`src/rtl/uart_xmtr.sv`:
```
// UART transmitter: holds one byte, then serializes start, data (LSB first),
// optional even parity and stop bit(s), each held samples_per_bit clocks.
module uart_xmtr #(
    parameter int word_size       = 8,
    parameter int samples_per_bit = 8,
    parameter int parity_en       = 0,
    parameter int stop_bits       = 1
) (
    input  logic                 Sample_clk,
    input  logic                 rst,
    input  logic [word_size-1:0] Data_bus,
    input  logic                 Load_XMT_datareg,
    input  logic                 Byte_ready,
    output logic                 Serial_out,
    output logic                 Busy,
    output logic                 Done,
    output logic                 Load_err
);

    localparam int frame_len = 1 + word_size + parity_en + stop_bits;
    localparam int scw       = (samples_per_bit > 1) ? $clog2(samples_per_bit) : 1;
    localparam logic [scw-1:0] sample_last = scw'(samples_per_bit - 1);
    localparam logic [3:0]     bit_last    = 4'(frame_len - 1);

    // Handshake: a load is accepted in IDLE/WAITING and wins over Byte_ready in
    // the same cycle; Byte_ready only starts a frame from WAITING with no load.
    typedef enum logic [1:0] {IDLE, WAITING, SENDING} state_t;

    state_t                 state, state_next;
    logic [word_size-1:0]   XMT_datareg;
    logic [frame_len-1:0]   shift_reg;
    logic [frame_len-1:0]   frame_word;
    logic [scw-1:0]         Sample_counter;
    logic [3:0]             Bit_counter;
    logic                   load_hold, start_frame, bit_end, frame_end, load_reject;

    always_ff @(posedge Sample_clk or posedge rst) begin
        if (rst) state <= IDLE;
        else     state <= state_next;
    end

    always_comb begin
        state_next = state;
        case (state)
            IDLE:    if (Load_XMT_datareg) state_next = WAITING;
            WAITING: if (!Load_XMT_datareg && Byte_ready) state_next = SENDING;
            SENDING: if (frame_end) state_next = IDLE;
            default: state_next = IDLE;
        endcase
    end

    always_comb begin
        load_hold   = Load_XMT_datareg && (state != SENDING);
        start_frame = (state == WAITING) && Byte_ready && !Load_XMT_datareg;
        bit_end     = (state == SENDING) && (Sample_counter == sample_last);
        frame_end   = bit_end && (Bit_counter == bit_last);
        load_reject = (state == SENDING) && Load_XMT_datareg;
    end

    // Frame image, bit 0 goes out first; unused upper bits are stop bits.
    always_comb begin
        frame_word              = '1;
        frame_word[0]           = 1'b0;
        frame_word[word_size:1] = XMT_datareg;
        if (parity_en != 0) frame_word[word_size+1] = ^XMT_datareg;
    end

    always_ff @(posedge Sample_clk or posedge rst) begin
        if (rst) begin
            XMT_datareg    <= '0;
            shift_reg      <= '1;
            Sample_counter <= '0;
            Bit_counter    <= '0;
            Busy           <= 1'b0;
            Done           <= 1'b0;
            Load_err       <= 1'b0;
        end else begin
            Done     <= frame_end;
            Load_err <= load_reject;
            if (load_hold) XMT_datareg <= Data_bus;
            if (start_frame) begin
                shift_reg      <= frame_word;
                Sample_counter <= '0;
                Bit_counter    <= '0;
                Busy           <= 1'b1;
            end else if (state == SENDING) begin
                if (bit_end) begin
                    Sample_counter <= '0;
                    shift_reg      <= {1'b1, shift_reg[frame_len-1:1]};
                    if (frame_end) Busy <= 1'b0;
                    else           Bit_counter <= Bit_counter + 4'd1;
                end else begin
                    Sample_counter <= Sample_counter + 1'b1;
                end
            end
        end
    end

    // The line is the shift register's low flop; reset preloads ones so it idles high.
    assign Serial_out = shift_reg[0];

endmodule
```
`config.mk`:
```
export PLATFORM = ihp-sg13g2
export DESIGN_NAME = uart_xmtr
export DESIGN_NICKNAME = d
export VERILOG_FILES = /design/src/rtl/uart_xmtr.sv
export SDC_FILE = /design/constraint.sdc
export NUM_CORES = 1
export LEC_CHECK = 0
export BUFFER_PORTS_ARGS = -buffer_cell sg13g2_buf_1
export CAP_MARGIN = 15
export CORE_ASPECT_RATIO = 1.5
export CORE_UTILIZATION = 29
export DETAILED_ROUTE_END_ITERATION = 6
export SLEW_MARGIN = 20
export SYNTH_ARGS = -nofsm -noshare
export SYNTH_HDL_FRONTEND = slang
export SYNTH_SLANG_ARGS = --single-unit
export TNS_END_PERCENT = 100
```
`constraint.sdc`:
```
create_clock -name Sample_clk -period 3 [get_ports Sample_clk]
set_clock_uncertainty 0.15 [all_clocks]
set_input_delay 0.15 -clock Sample_clk [delete_from_list [all_inputs] [get_ports Sample_clk]]
set_output_delay 0.15 -clock Sample_clk [all_outputs]
set_load 0.005 [all_outputs]
```
`ihp-sg13g2_excerpts/config.mk`:
```
# Excerpt of ihp-sg13g2/config.mk
# The design's config.mk overrides what is set with ?=.
export DONT_USE_CELLS += \
sg13g2_lgcp_1 \
sg13g2_sighold \
sg13g2_slgcp_1 \
sg13g2_dfrbp_2
export IO_PLACER_V ?= Metal2
export IO_PLACER_H ?= Metal3
export MIN_ROUTING_LAYER    ?= Metal2
export MAX_ROUTING_LAYER    ?= Metal5
```
`ihp-sg13g2_excerpts/tech.lef`:
```
# Excerpt of ihp-sg13g2/lef/sg13g2_tech.lef
LAYER Metal2
  TYPE ROUTING ;
  DIRECTION VERTICAL ;
  PITCH 0.48 ;
  WIDTH 0.20 ;
END Metal2
LAYER Metal3
  TYPE ROUTING ;
  DIRECTION HORIZONTAL ;
  PITCH 0.42 ;
  WIDTH 0.20 ;
END Metal3
LAYER Metal4
  TYPE ROUTING ;
  DIRECTION VERTICAL ;
  PITCH 0.48 ;
  WIDTH 0.20 ;
END Metal4
LAYER Metal5
  TYPE ROUTING ;
  DIRECTION HORIZONTAL ;
  PITCH 0.42 ;
  WIDTH 0.20 ;
END Metal5
# Excerpt of ihp-sg13g2/lef/sg13g2_stdcell.lef
SITE CoreSite
  CLASS CORE ;
  SIZE 0.48 BY 3.78 ;
END CoreSite
```
`ihp-sg13g2_excerpts/setRC.tcl`:
```
# Excerpt of ihp-sg13g2/setRC.tcl
# Resistance in kohm and capacitance in pF, per um of wire. Final timing uses extracted values instead.
set_layer_rc -layer Metal2 -resistance 2.53519E-03 -capacitance 1.69121E-04
set_layer_rc -layer Metal3 -resistance 1.54329E-03 -capacitance 1.82832E-04
set_layer_rc -layer Metal4 -resistance 6.31424E-04 -capacitance 1.66454E-04
set_layer_rc -layer Metal5 -resistance 6.84051E-04 -capacitance 8.57431E-05
set_wire_rc -signal -resistance 2.07259E-03 -capacitance 1.73072E-04
set_wire_rc -clock -resistance 2.48603E-03 -capacitance 1.44812E-04
```
`ihp-sg13g2_excerpts/cells.lib`:
```
/* Excerpt of the cell library that the flow read, with its values unchanged. It holds, for a
   selection of cell families, the type with the most instances after synthesis of the first run. It
   also covers part of the worst setup path after layout of the first run. Delay tables are given
   for some arcs of that path, cut to the rows and columns near its slews and loads. Where several
   tables fit an arc's edges, the slowest sets its delay; tables that set no delay on this path are
   left out. Further tables are examples, with their first few index points only. Everything else is
   left out. */
/* ihp-sg13g2/lib/sg13g2_stdcell_typ_1p20V_25C.lib */
library (sg13g2_stdcell_typ_1p20V_25C) {
  delay_model : table_lookup;
  capacitive_load_unit (1,pf);
  leakage_power_unit : "1pW";
  time_unit : "1ns";
  voltage_unit : "1V";
  input_threshold_pct_fall : 50;
  input_threshold_pct_rise : 50;
  nom_temperature : 25;
  nom_voltage : 1.2;
  output_threshold_pct_fall : 50;
  output_threshold_pct_rise : 50;
  slew_lower_threshold_pct_fall : 20;
  slew_lower_threshold_pct_rise : 20;
  slew_upper_threshold_pct_fall : 80;
  slew_upper_threshold_pct_rise : 80;
  operating_conditions (sg13g2_stdcell_typ_1p20V_25C) {
    process : 1;
    temperature : 25;
    voltage : 1.2;
  }
  power_lut_template (POWER_7x7ds1) {
    variable_1 : input_transition_time;
    variable_2 : total_output_net_capacitance;
  }
  lu_table_template (TIMING_DELAY_7x7ds1) {
    variable_1 : input_net_transition;
    variable_2 : total_output_net_capacitance;
  }
  power_lut_template (passive_POWER_7x1ds1) {
    variable_1 : input_transition_time;
  }
  cell (sg13g2_a21oi_1) {
    area : 9.072;
    cell_leakage_power : 114.477;
    pin (Y) {
      direction : "output";
      function : "!((A1*A2)+B1)";
    }
    pin (A1) {
      direction : "input";
      capacitance : 0.00301392;
    }
    pin (A2) {
      direction : "input";
      capacitance : 0.00304949;
    }
    pin (B1) {
      direction : "input";
      capacitance : 0.00287829;
    }
  }
  cell (sg13g2_a22oi_1) {
    area : 10.8486;
    pin (Y) {
      direction : "output";
      function : "!((A1*A2)+(B1*B2))";
      timing () {
        related_pin : "B2";
        timing_sense : negative_unate;
        timing_type : combinational;
        when : "(A1 * !A2)";
        cell_rise (TIMING_DELAY_7x7ds1) {
          index_1 ("0.0186, 0.0966");
          index_2 ("0.001, 0.0234");
          values ( \
            "0.0488768, 0.181292", \
            "0.0767183, 0.216653" \
          );
        }
      }
    }
    pin (A1) {
      direction : "input";
      capacitance : 0.00310361;
    }
    pin (A2) {
      direction : "input";
      capacitance : 0.00309569;
    }
    pin (B1) {
      direction : "input";
      capacitance : 0.00303787;
    }
    pin (B2) {
      direction : "input";
      capacitance : 0.00301539;
    }
  }
  cell (sg13g2_and2_1) {
    area : 9.072;
    pin (X) {
      direction : "output";
      function : "(A*B)";
      timing () {
        related_pin : "A";
        timing_sense : positive_unate;
        timing_type : combinational;
        cell_rise (TIMING_DELAY_7x7ds1) {
          index_1 ("0.0966, 0.174, 0.3294");
          index_2 ("0.001, 0.0234, 0.039, 0.0648");
          values ( \
            "0.0984872, 0.168245, 0.211872, 0.283658", \
            "0.119611, 0.190195, 0.234048, 0.305842", \
            "0.149466, 0.222967, 0.266575, 0.337999" \
          );
        }
      }
    }
    pin (A) {
      direction : "input";
      capacitance : 0.00254256;
    }
    pin (B) {
      direction : "input";
      capacitance : 0.00253612;
    }
  }
  cell (sg13g2_buf_1) {
    area : 7.2576;
    pin (X) {
      direction : "output";
      function : "A";
      timing () {
        related_pin : "A";
        timing_sense : positive_unate;
        timing_type : combinational;
        cell_rise (TIMING_DELAY_7x7ds1) {
          index_1 ("0.0966, 0.174");
          index_2 ("0.0234, 0.039, 0.0648");
          values ( \
            "0.149228, 0.192875, 0.26469", \
            "0.170779, 0.214343, 0.286279" \
          );
        }
      }
    }
    pin (A) {
      direction : "input";
      capacitance : 0.00226339;
    }
  }
  cell (sg13g2_dfrbpq_1) {
    area : 48.9888;
    cell_leakage_power : 510.516;
    pin (Q) {
      direction : "output";
      function : "IQ";
    }
    pin (CLK) {
      direction : "input";
      capacitance : 0.00276968;
      internal_power () {
        rise_power (passive_POWER_7x1ds1) {
          index_1 ("0.0186, 0.0966");
          values ( \
            "0.0110468, 0.0106605" \
          );
        }
      }
    }
    pin (D) {
      direction : "input";
      capacitance : 0.00141962;
    }
    pin (RESET_B) {
      direction : "input";
      capacitance : 0.00508666;
    }
    ff (IQ,IQN) {
      clear : "RESET_B'";
      clocked_on : "CLK";
      next_state : "D";
    }
  }
  cell (sg13g2_dlygate4sd3_1) {
    area : 16.3296;
    pin (X) {
      direction : "output";
      function : "A";
      timing () {
        related_pin : "A";
        timing_sense : positive_unate;
        timing_type : combinational;
        cell_fall (TIMING_DELAY_7x7ds1) {
          index_1 ("0.0186, 0.0966, 0.174");
          index_2 ("0.001, 0.0234");
          values ( \
            "0.35893, 0.437052", \
            "0.402075, 0.480173", \
            "0.438218, 0.516379" \
          );
        }
      }
    }
    pin (A) {
      direction : "input";
      capacitance : 0.00150175;
    }
  }
  cell (sg13g2_mux2_1) {
    area : 18.144;
    cell_leakage_power : 246.339;
    pin (X) {
      direction : "output";
      function : "(!S*A0)+(S*A1)";
      internal_power () {
        related_pin : "S";
        rise_power (POWER_7x7ds1) {
          index_1 ("0.0186, 0.0966");
          index_2 ("0.001, 0.0234");
          values ( \
            "0.00907677, 0.00945737", \
            "0.00898543, 0.00934673" \
          );
        }
      }
    }
    pin (A0) {
      direction : "input";
      capacitance : 0.00278055;
    }
    pin (A1) {
      direction : "input";
      capacitance : 0.00288461;
    }
    pin (S) {
      direction : "input";
      capacitance : 0.00505031;
    }
  }
  cell (sg13g2_nand2_1) {
    area : 7.2576;
    cell_leakage_power : 81.2456;
    pin (Y) {
      direction : "output";
      function : "!(A*B)";
    }
    pin (A) {
      direction : "input";
      capacitance : 0.00288593;
    }
    pin (B) {
      direction : "input";
      capacitance : 0.00297812;
    }
  }
  cell (sg13g2_nor2b_1) {
    area : 9.072;
    pin (Y) {
      direction : "output";
      function : "!(A+!B_N)";
      timing () {
        related_pin : "A";
        timing_sense : negative_unate;
        timing_type : combinational;
        cell_rise (TIMING_DELAY_7x7ds1) {
          index_1 ("0.0186, 0.0966");
          index_2 ("0.001, 0.0234, 0.039");
          values ( \
            "0.035322, 0.168088, 0.258256", \
            "0.0582541, 0.20336, 0.293643" \
          );
        }
      }
    }
    pin (A) {
      direction : "input";
      capacitance : 0.00292348;
    }
    pin (B_N) {
      direction : "input";
      capacitance : 0.00226593;
    }
  }
  cell (sg13g2_o21ai_1) {
    area : 9.072;
    cell_leakage_power : 126.64;
    pin (Y) {
      direction : "output";
      function : "!((A1+A2)*B1)";
    }
    pin (A1) {
      direction : "input";
      capacitance : 0.00337155;
    }
    pin (A2) {
      direction : "input";
      capacitance : 0.0033406;
    }
    pin (B1) {
      direction : "input";
      capacitance : 0.00320963;
    }
  }
}
```
Use of the excerpt's cells after synthesis of the first run
Cells by type
  dfrbpq_1: count 29, area 1420.7 um^2
  nand2_1: count 14, area 101.6 um^2
  a21oi_1: count 10, area 90.7 um^2
  mux2_1: count 8, area 145.2 um^2
  a22oi_1: count 8, area 86.8 um^2
  o21ai_1: count 8, area 72.6 um^2
  nor2b_1: count 3, area 27.2 um^2
  and2_1: count 2, area 18.1 um^2
  other types (17): count 34, area 339.3 um^2
  all cells: count 116, area 2302.2 um^2

Cell delays on the worst setup path of the routed design of the first run
With extracted wires. A load is pins plus wire; the timer also models wire resistance, so a delay can differ from the table's value at that load.
Launch
  kind: input-to-reg
  input arrival: 0.1500 ns
Arc by arc
  dlygate4sd3_1: pins A to X, transitions fall to fall, input wire delay 0.0000 ns, input slew 0.0000 ns, load 0.0036 pF, cell delay 0.3579 ns
  buf_1: pins A to X, transitions fall to fall, input wire delay 0.0000 ns, input slew 0.0387 ns, load 0.0198 pF, cell delay 0.1076 ns
  nor2b_1: pins A to Y, transitions fall to rise, input wire delay 0.0001 ns, input slew 0.0694 ns, load 0.0128 pF, cell delay 0.1247 ns
  and2_1: pins A to X, transitions rise to rise, input wire delay 0.0002 ns, input slew 0.1260 ns, load 0.0258 pF, cell delay 0.1829 ns
  buf_1: pins A to X, transitions rise to rise, input wire delay 0.0005 ns, input slew 0.1130 ns, load 0.0262 pF, cell delay 0.1614 ns
  buf_1: pins A to X, transitions rise to rise, input wire delay 0.0002 ns, input slew 0.1130 ns, load 0.0288 pF, cell delay 0.1686 ns
  a21oi_1: pins B1 to Y, transitions rise to fall, input wire delay 0.0002 ns, input slew 0.1233 ns, load 0.0048 pF, cell delay 0.0622 ns
  a22oi_1: pins B2 to Y, transitions fall to rise, input wire delay 0.0000 ns, input slew 0.0625 ns, load 0.0041 pF, cell delay 0.0833 ns
At the end point
  data arrival time: 1.3999 ns
  data required time: 2.9331 ns
  slack: 1.5332 ns

==> results of run 1 <==
final cells by class:
| cell class | count | area, µm² |
|---|---|---|
| Clock buffer | 9 | 130.6 |
| Sequential cell | 29 | 1421 |
| Inverter | 6 | 32.66 |
| Timing Repair Buffer | 32 | 313.9 |
| Multi-Input combinational cell | 77 | 792.9 |
| Clock inverter | 3 | 16.33 |
| Fill cell | 490 | 4964 |
path summary, 6_finish.rpt:
| check | start | end | cells after the start |
|---|---|---|---|
| worst max-delay path | Load_XMT_datareg | shift_reg[4] | 8 |
| worst min-delay path | Byte_ready | state[0] | 4 |
| worst min register to register | XMT_datareg[6] | shift_reg[7] | 1 |
| worst max register to register | state[0] | shift_reg[4] | 6 |
| max in group asynchronous | rst | Load_err | 4 |
| min in group asynchronous | rst | XMT_datareg[2] | 3 |
worst max-delay path: stages:
cell and delay (ns):
dlygate4sd3_1 0.36, buf_1 0.11, nor2b_1 0.12, and2_1 0.18, buf_1 0.16, buf_1 0.17, a21oi_1 0.06, a22oi_1 0.08
synthesized netlist by cell type (2+ instances only):
cell	instances
a21o_1	2
a21oi_1	10
a22oi_1	8
and2_1	2
buf_2	2
dfrbpq_1	29
inv_1	6
mux2_1	8
nand2_1	14
nand3_1	6
nor2_1	5
nor2b_1	3
o21ai_1	8
or2_1	2
logic make-up (layout without fill, tap and decap cells):
logic type / Yosys count / count (layout) / share of synthesized area [%]
multiplexers: 8 / 8 / 6.305
AO/OA/AOI/OAI: 28 / 28 / 11.97
AND/OR/NAND/NOR: 39 / 39 / 14.90
buffers and inverters: 10 / 50 / 3.862
XOR/XNOR: 2 / 2 / 1.261
flip-flops: 29 / 29 / 61.71
metrics by stage:
| step | utilization, % | setup slack (ns) |
|---|---|---|
| 6_report | 35.29 | 1.533 |
| 5_1_grt | 35.29 | 1.446 |
| 4_1_cts | 35.29 | 1.544 |
| 3_5_place_dp | 31.46 | 1.698 |
| 3_3_place_gp | 31.46 | 1.769 |
| 2_1_floorplan | - | 1.990 |
power breakdown:
part	switching [mW]	internal, mW	total [mW]
sequential	0.0365	0.634	0.671
combinational	0.0439	0.0506	0.0946
clock	0.0929	0.112	0.206
metal layers:
layer   up-vias  routed length [µm]  track usage, %
Metal5        -                   0               0
Metal4        0                  40               0
Metal3       15                1516           5.838
Metal2      431                2025           8.805
Metal1      507                   -               -
what timing repair did:
| item | CTS | global route |
|---|---|---|
| hold buffers | 9 | 0 |
| endpoints found under the hold margin | 10 | 0 |
| resized for setup | 0 | 0 |
| setup buffers | 0 | 0 |
==> results by group, run 1 <==
Run status
  – Status: complete, no violations

Detailed routing
  – Final wirelength: 3583 µm
  – Initial DRC Count: 33
  – DRC: 0
  – Antenna Nets Post-Route: 0
  – Vias per cell: 6.109
  – First drt pass iteration count: 4
  – Via count: 953
  – Wire length per cell after detailed routing: 22.97 µm

Logic synthesis
  – Ys flop type: dfrbpq_1
  – Unique cell type count in the Yosys netlist: 25
  – Post-Syn Nets: 128
  – Mapped Cells: 116
  – Yosys reg bits: 29
  – Top cells by area, synth: dfrbpq_1 (62%), mux2_1 (6.3%), nand2_1 (4.4%)
  – Largest area contributor in the netlist: dfrbpq_1
  – Yosys warning total: 1
  – Synth Cell Area: 2302 µm²
  – Syn Area/Cell: 19.85 µm²
  – Seq/Total Area, Yosys: 61.71%
  – Area share of the largest cell type after synthesis: 61.71%

STA
  – Max transition margin: 90.57%
  – Fin crit period: 1.467 ns
  – Max Freq: 0.6818 GHz
  – Hold slack final: 0.02103 ns
  – Slew @ Worst Pin: 0.2365 ns
  – Pins over their fanout limit: 0
  – Slew Viols, Final: 0
  – Setup TNS: 0 ns
  – Tcrit/Tclk final: 48.89%
  – Final number of setup-violating endpoints: 0
  – RSZ-0062 raised after global routing: no
  – Final hold vios: 0

Clock tree
  – CTS root buf: buf_4
  – H-tree levels: 3
  – Clock Path Buffers: 2
  – CTS Buf Count: 9
  – TritonCTS clock tree: built
  – Clock Latency Late Sink: 0.22 ns
  – Clock-pin transition on the worst setup and hold timing paths: 0.03 ns
  – CTS Sinks: 29

Floorplanning
  – Core Region: 7671 µm²
  – Initial core utilization: 30.01%
  – Die H: 144.1 µm
  – I/O pin cnt: 16
  – Die area: 15530 µm²
  – Tap cells: 0
  – Width of the die: 107.8 µm
  – Rows: 28

Critical path
  – Crit path capture type: flop
  – Worst path arrival time: 1.40 ns
  – Reg2Reg Setup Slack: 1.70 ns
  – Crit path kind: input port to flop
  – Crit start category: input port
  – Crit Path Max Fanout: 7
  – WP data required: 2.93 ns

Cells and area
  – Layout area overhead: 17.57%
  – Layout cell share with drive strength beyond 1: 8.333%
  – Diodes inserted: 0
  – Final #Nets: 167
  – Final Instance Area: 2707 µm²
  – Largest register FFs: 9
  – Commonest non-fill, non-tap cell in the layout: dfrbpq_1
  – Most frequent cells in the layout: dfrbpq_1 (29), buf_1 (23), nand2_1 (14)
  – Finished Layout Cells: 156

Placement
  – IO buf count: 15
  – Final HPWL DP: 2669 µm
  – DP Area: 2413 µm²
  – Cells after DPL: 135
  – GP Congestion: 0.4773

Power and ir drop
  – Overall Power: 970.9 µW
  – Max VDD drop: 0.003073 V
  – Static leakage: 324.2 nW
  – P per Cell Area: 358.6 nW/µm²

GRT
  – Initial antenna violation count: 0
  – Vias in the first global route: 985
  – First-pass GRT wire length: 6019 µm
  – Largest net degree at the start of global routing: 9
  – Gr usage total: 3.607%
  – Global route overflow: 0

Min path
  – HP Class: input port to flop

Job
  – Max Cap Viol: 0
Note: power is estimated with default switching activity, not from simulation.
==> inputs of run 2 (changes only) <==
- ABC_AREA: default -> 1
- clock period: 3 -> 1.5 ns (I/O delays scaled with it)
==> results by group, run 2 <==
GRT
  – Global route overflow: 0
  – First-pass GRT wire length: 6141 µm
  – Vias in the first global route: 1025
  – Initial antenna violation count: 0
  – Largest net degree at the start of global routing: 9
  – Gr usage total: 3.575%

Power and ir drop
  – Static leakage: 341.3 nW
  – P per Cell Area: 705.1 nW/µm²
  – Max VDD drop: 0.006165 V

Clock tree
  – Clock-pin transition on the worst setup and hold timing paths: 0.04 ns
  – H-tree levels: 3
  – # Post-CTS Setup Buffers: 0
  – CTS Buf Count: 9
  – Clock Latency Late Sink: 0.21 ns
  – TritonCTS clock tree: built
  – CTS Sinks: 29
  – Clock Path Buffers: 2
  – CTS root buf: buf_4

STA
  – Max transition margin: 91.08%
  – Final worst-path setup slack: 0.2221 ns
  – Tcrit/Tclk final: 85.19%
  – Final number of setup-violating endpoints: 0
  – Max Freq: 0.7825 GHz
  – Setup TNS: 0 ns
  – RSZ-0062 raised after global routing: no
  – Fin crit period: 1.278 ns
  – Slew @ Worst Pin: 0.2237 ns
  – Final hold vios: 0
  – Pins over their fanout limit: 0
  – Slew Viols, Final: 0

Critical path
  – Slowest stage delay, CP: 0.36 ns
  – Worst path arrival time: 1.22 ns
  – Critical-path top delay cell: dlygate4sd3_1
  – Crit start category: input port
  – Critical-path cell list: dlygate4sd3_1 > buf_1 > inv_4 > nand2_2 > nor2_2 > inv_4 > nand2_2 > buf_1 > nor2_1 > a21oi_1
  – Crit path kind: input port to flop
  – Crit Path Max Fanout: 8
  – Crit path capture type: flop
  – WP data required: 1.44 ns

Job
  – Max Cap Viol: 0

Placement
  – Pre-CTS setup slack: 0.3587 ns
  – Final HPWL DP: 2846 µm
  – GP Congestion: 0.4548
  – IO buf count: 15

Detailed routing
  – Via count: 1005
  – Vias per cell: 5.583
  – First drt pass iteration count: 4
  – Final wirelength: 3679 µm
  – Antenna Nets Post-Route: 0
  – Wire length per cell after detailed routing: 20.44 µm
  – DR WL Metal3: 1434 µm
  – Routed length on Metal4: 47 µm
  – DRC: 0
  – Metal2 WL: 2185 µm
  – Initial DRC Count: 56

Floorplanning
  – I/O pin cnt: 16
  – Width of the die: 109.8 µm
  – Core Region: 8156 µm²
  – Initial core utilization: 29.86%
  – Tap cells: 0
  – Die area: 16170 µm²
  – Die H: 147.2 µm
  – Rows: 29

Run status
  – Status: complete, no violations

Logic synthesis
  – Seq/Total Area, Yosys: 58.35%
  – Unique cell type count in the Yosys netlist: 22
  – Top cells by area, synth: dfrbpq_1 (58%), nand2_1 (8.0%), mux2_1 (6.0%)
  – Area share of the largest cell type after synthesis: 58.35%
  – Syn Area/Cell: 17.90 µm²
  – Synth Cell Area: 2435 µm²
  – Most common cell in the synthesized netlist: dfrbpq_1
  – Mapped Cells: 136
  – Synth cell count leaders: dfrbpq_1 (29), nand2_1 (27), nor2_1 (15)
  – Yosys reg bits: 29
  – Yosys warning total: 1
  – Post-Syn Nets: 148
  – Largest area contributor in the netlist: dfrbpq_1
  – Ys flop type: dfrbpq_1

Cells and area
  – Most frequent cells in the layout: dfrbpq_1 (29), nand2_1 (27), buf_1 (22)
  – Final #Nets: 191
  – Commonest non-fill, non-tap cell in the layout: dfrbpq_1
  – Layout area overhead: 18.78%
  – Diodes inserted: 0
  – Largest register FFs: 9
  – Layout cell share with drive strength beyond 1: 14.44%

Min path
  – HP Class: flop to flop
run 2: report_power, final:
group | switching [mW] | total [mW] | internal, mW
sequential | 0.0803 | 1.36 | 1.28
clock | 0.185 | 0.411 | 0.225
combinational | 0.135 | 0.267 | 0.132
run 2: layout make-up:
type                    instances  area (µm²)
fillers                       540        5264
flip-flops and latches         29        1421
multi-input cells              94       898.1
repair buffers                 34       348.4
clock buffers                   9       130.6
inverters                      11       78.02
clock inverters                 3       16.33
run 2: worst paths after layout:
path	startpoint	end	slack (ns)	depth (start not counted)
max in group asynchronous	rst	Sample_counter[0]	0.37	5
hold reg to reg	state[1]	state[0]	0.14	1
setup / recovery	Load_XMT_datareg	shift_reg[3]	0.22	10
setup reg to reg	state[0]	shift_reg[3]	0.35	7
min in group asynchronous	rst	XMT_datareg[6]	0.37	3
hold / removal	state[1]	state[0]	0.14	1
run 2: cells by family (layout without fill, tap and decap cells):
group	Yosys count	in the layout	synth area share [%]
AND/OR/NAND/NOR	61	61	20.57
flip-flops	29	29	58.35
AO/OA/AOI/OAI	23	23	9.165
buffers and inverters	13	57	4.769
multiplexers	8	8	5.961
XOR/XNOR	2	2	1.192
run 2: worst max-delay path: cells and delay by family:
family | cells | cell delay (ns)
buf+inv | 5 | 0.75
simple gates | 4 | 0.32
compound gates | 1 | 0.07
run 2: metal layers:
layer / track usage (%) / part of all wire, % / up-vias
Metal5: 0 / 0.33 / -
Metal4: 0 / 1.3 / 2
Metal3: 4.966 / 39 / 13
Metal2: 10.04 / 59 / 435
Metal1: - / - / 555
run 2: timing repair:
item	in CTS	in global routing
hold endpoints to repair	13	0
hold buffers	11	0
gates resized for setup	0	0
run 2: metrics by stage:
stage	area (µm²)	utilization, %	hold slack [ns]	power (mW)	std cells
floorplan	2435	-	0.007910	1.554	136
global placement	2566	31.46	0.1160	1.613	157
detailed placement	2566	31.46	0.1158	1.626	157
CTS	2892	35.46	0.1429	2.052	180
global route	2892	35.46	0.1509	2.143	180
finish	2892	35.46	0.1415	2.039	180
==> inputs of run 3 (changes only) <==
- BUFFER_PORTS_ARGS: -buffer_cell sg13g2_buf_1 -> -buffer_cell sg13g2_buf_2
- RECOVER_POWER: default -> 50
==> results by group, run 3 (synthesis gave the netlist of run 2 again) <==
Floorplanning
  – Die area: 16170 µm²
  – Width of the die: 109.8 µm
  – Die H: 147.2 µm
  – Core Region: 8156 µm²
  – I/O pin cnt: 16
  – Tap cells: 0
  – Initial core utilization: 29.86%
  – Rows: 29

GRT
  – Initial antenna violation count: 0
  – Global route overflow: 0
  – Largest net degree at the start of global routing: 9
  – Vias in the first global route: 973
  – Gr usage total: 3.396%
  – First-pass GRT wire length: 5839 µm

Critical path
  – WP data required: 1.44 ns
  – Worst path arrival time: 1.27 ns
  – Worst Setup SP: Load_XMT_datareg
  – Crit path capture type: flop
  – Crit start category: input port
  – Crit Path Max Fanout: 7
  – Crit path kind: input port to flop
  – FF-to-FF path depth: 7
  – Worst R2R Start: state[0]

Placement
  – DP Area: 2604 µm²
  – GP Congestion: 0.4544
  – Final HPWL DP: 2694 µm
  – IO buf count: 15
  – Pre-CTS setup slack: 0.2766 ns
  – Cells after DPL: 156

Detailed routing
  – Initial DRC Count: 58
  – DRC: 0
  – Wire length per cell after detailed routing: 19.91 µm
  – Antenna Nets Post-Route: 0
  – Via count: 984
  – Vias per cell: 5.528
  – First drt pass iteration count: 4
  – Final wirelength: 3544 µm

STA
  – Tcrit/Tclk final: 88.09%
  – Final hold vios: 0
  – Pins over their fanout limit: 0
  – Setup TNS: 0 ns
  – Max transition margin: 91.04%
  – Final worst-path setup slack: 0.1786 ns
  – Slew @ Worst Pin: 0.2247 ns
  – Max Freq: 0.7568 GHz
  – RSZ-0062 raised after global routing: no
  – Fin crit period: 1.321 ns
  – Hold slack final: 0.07487 ns
  – Slew Viols, Final: 0
  – Final number of setup-violating endpoints: 0

Clock tree
  – CTS Sinks: 29
  – Clock-pin transition on the worst setup and hold timing paths: 0.04 ns
  – Clock Latency Late Sink: 0.22 ns
  – Post-cts resize count: 0
  – TritonCTS clock tree: built
  – # Post-CTS Setup Buffers: 0
  – H-tree levels: 3
  – CTS root buf: buf_4
  – CTS Buf Count: 9
  – Clock Path Buffers: 2

Power and ir drop
  – Static leakage: 343.7 nW
  – Overall Power: 2.028 mW
  – P per Cell Area: 701.2 nW/µm²
  – Max VDD drop: 0.003870 V

Job
  – Max Cap Viol: 0

Cells and area
  – Final Instance Area: 2892 µm²
  – Commonest non-fill, non-tap cell in the layout: dfrbpq_1
  – Layout area overhead: 18.78%
  – Finished Layout Cells: 178
  – Diodes inserted: 0
  – Largest register FFs: 9
  – Most frequent cells in the layout: dfrbpq_1 (29), nand2_1 (27), nor2_1 (15)
  – Core Util, Final: 35.46%
  – Final #Nets: 189
  – Layout cell share with drive strength beyond 1: 21.91%
  – Filler Cells Inserted: 526

Min path
  – HP Class: input port to async pin

Run status
  – Status: complete, no violations
## run 3: changes by cell type in the layout (fill, tap and decap cells not counted), sizes merged
cell and change:
dlygate4sd3 -1, buf -1
## run 3: area by class of cell
class                      instances  area, µm²  area share (%)
multi-input combinational         94      898.1           31.05
clock buffer                       9      130.6           4.517
inverter                          11      78.02           2.698
clock inverter                     3      16.33          0.5646
timing repair buffer              32      348.4           12.05
sequential                        29       1421           49.12
## run 3: routing by layer
metal	GRT usage (%)	routed length, µm
Metal5	0	0
Metal4	0.03006	28
Metal3	4.878	1382
Metal2	9.288	2133
## run 3: power breakdown
part	internal, mW	switching, mW	total [mW]
clock	0.224	0.178	0.403
sequential	1.28	0.0783	1.36
combinational	0.133	0.131	0.264
## run 3: worst paths after layout
| check | endpoint | slack [ns] |
|---|---|---|
| worst max-delay path | shift_reg[1] | 0.18 |
| worst min-delay path | XMT_datareg[5] | 0.07 |
| worst max register to register | shift_reg[1] | 0.29 |
| worst min register to register | state[0] | 0.14 |
| max in group asynchronous | Bit_counter[1] | 0.57 |
| min in group Sample_clk | state[0] | 0.14 |
## run 3: worst max-delay path, cell delays in order
cell           delay [ns]
dlygate4sd3_1        0.36
buf_2                0.09
inv_4                0.03
nand2_2              0.04
nor2_2               0.14
buf_2                0.16
buf_1                0.15
nand2_1              0.07
o21ai_1              0.06
a21oi_2              0.07
## run 3: what timing repair did
| item | in CTS | in global routing |
|---|---|---|
| endpoints found under the hold margin | 10 | 0 |
| hold buffers | 10 | 0 |
| setup endpoints to repair | 0 | 0 |
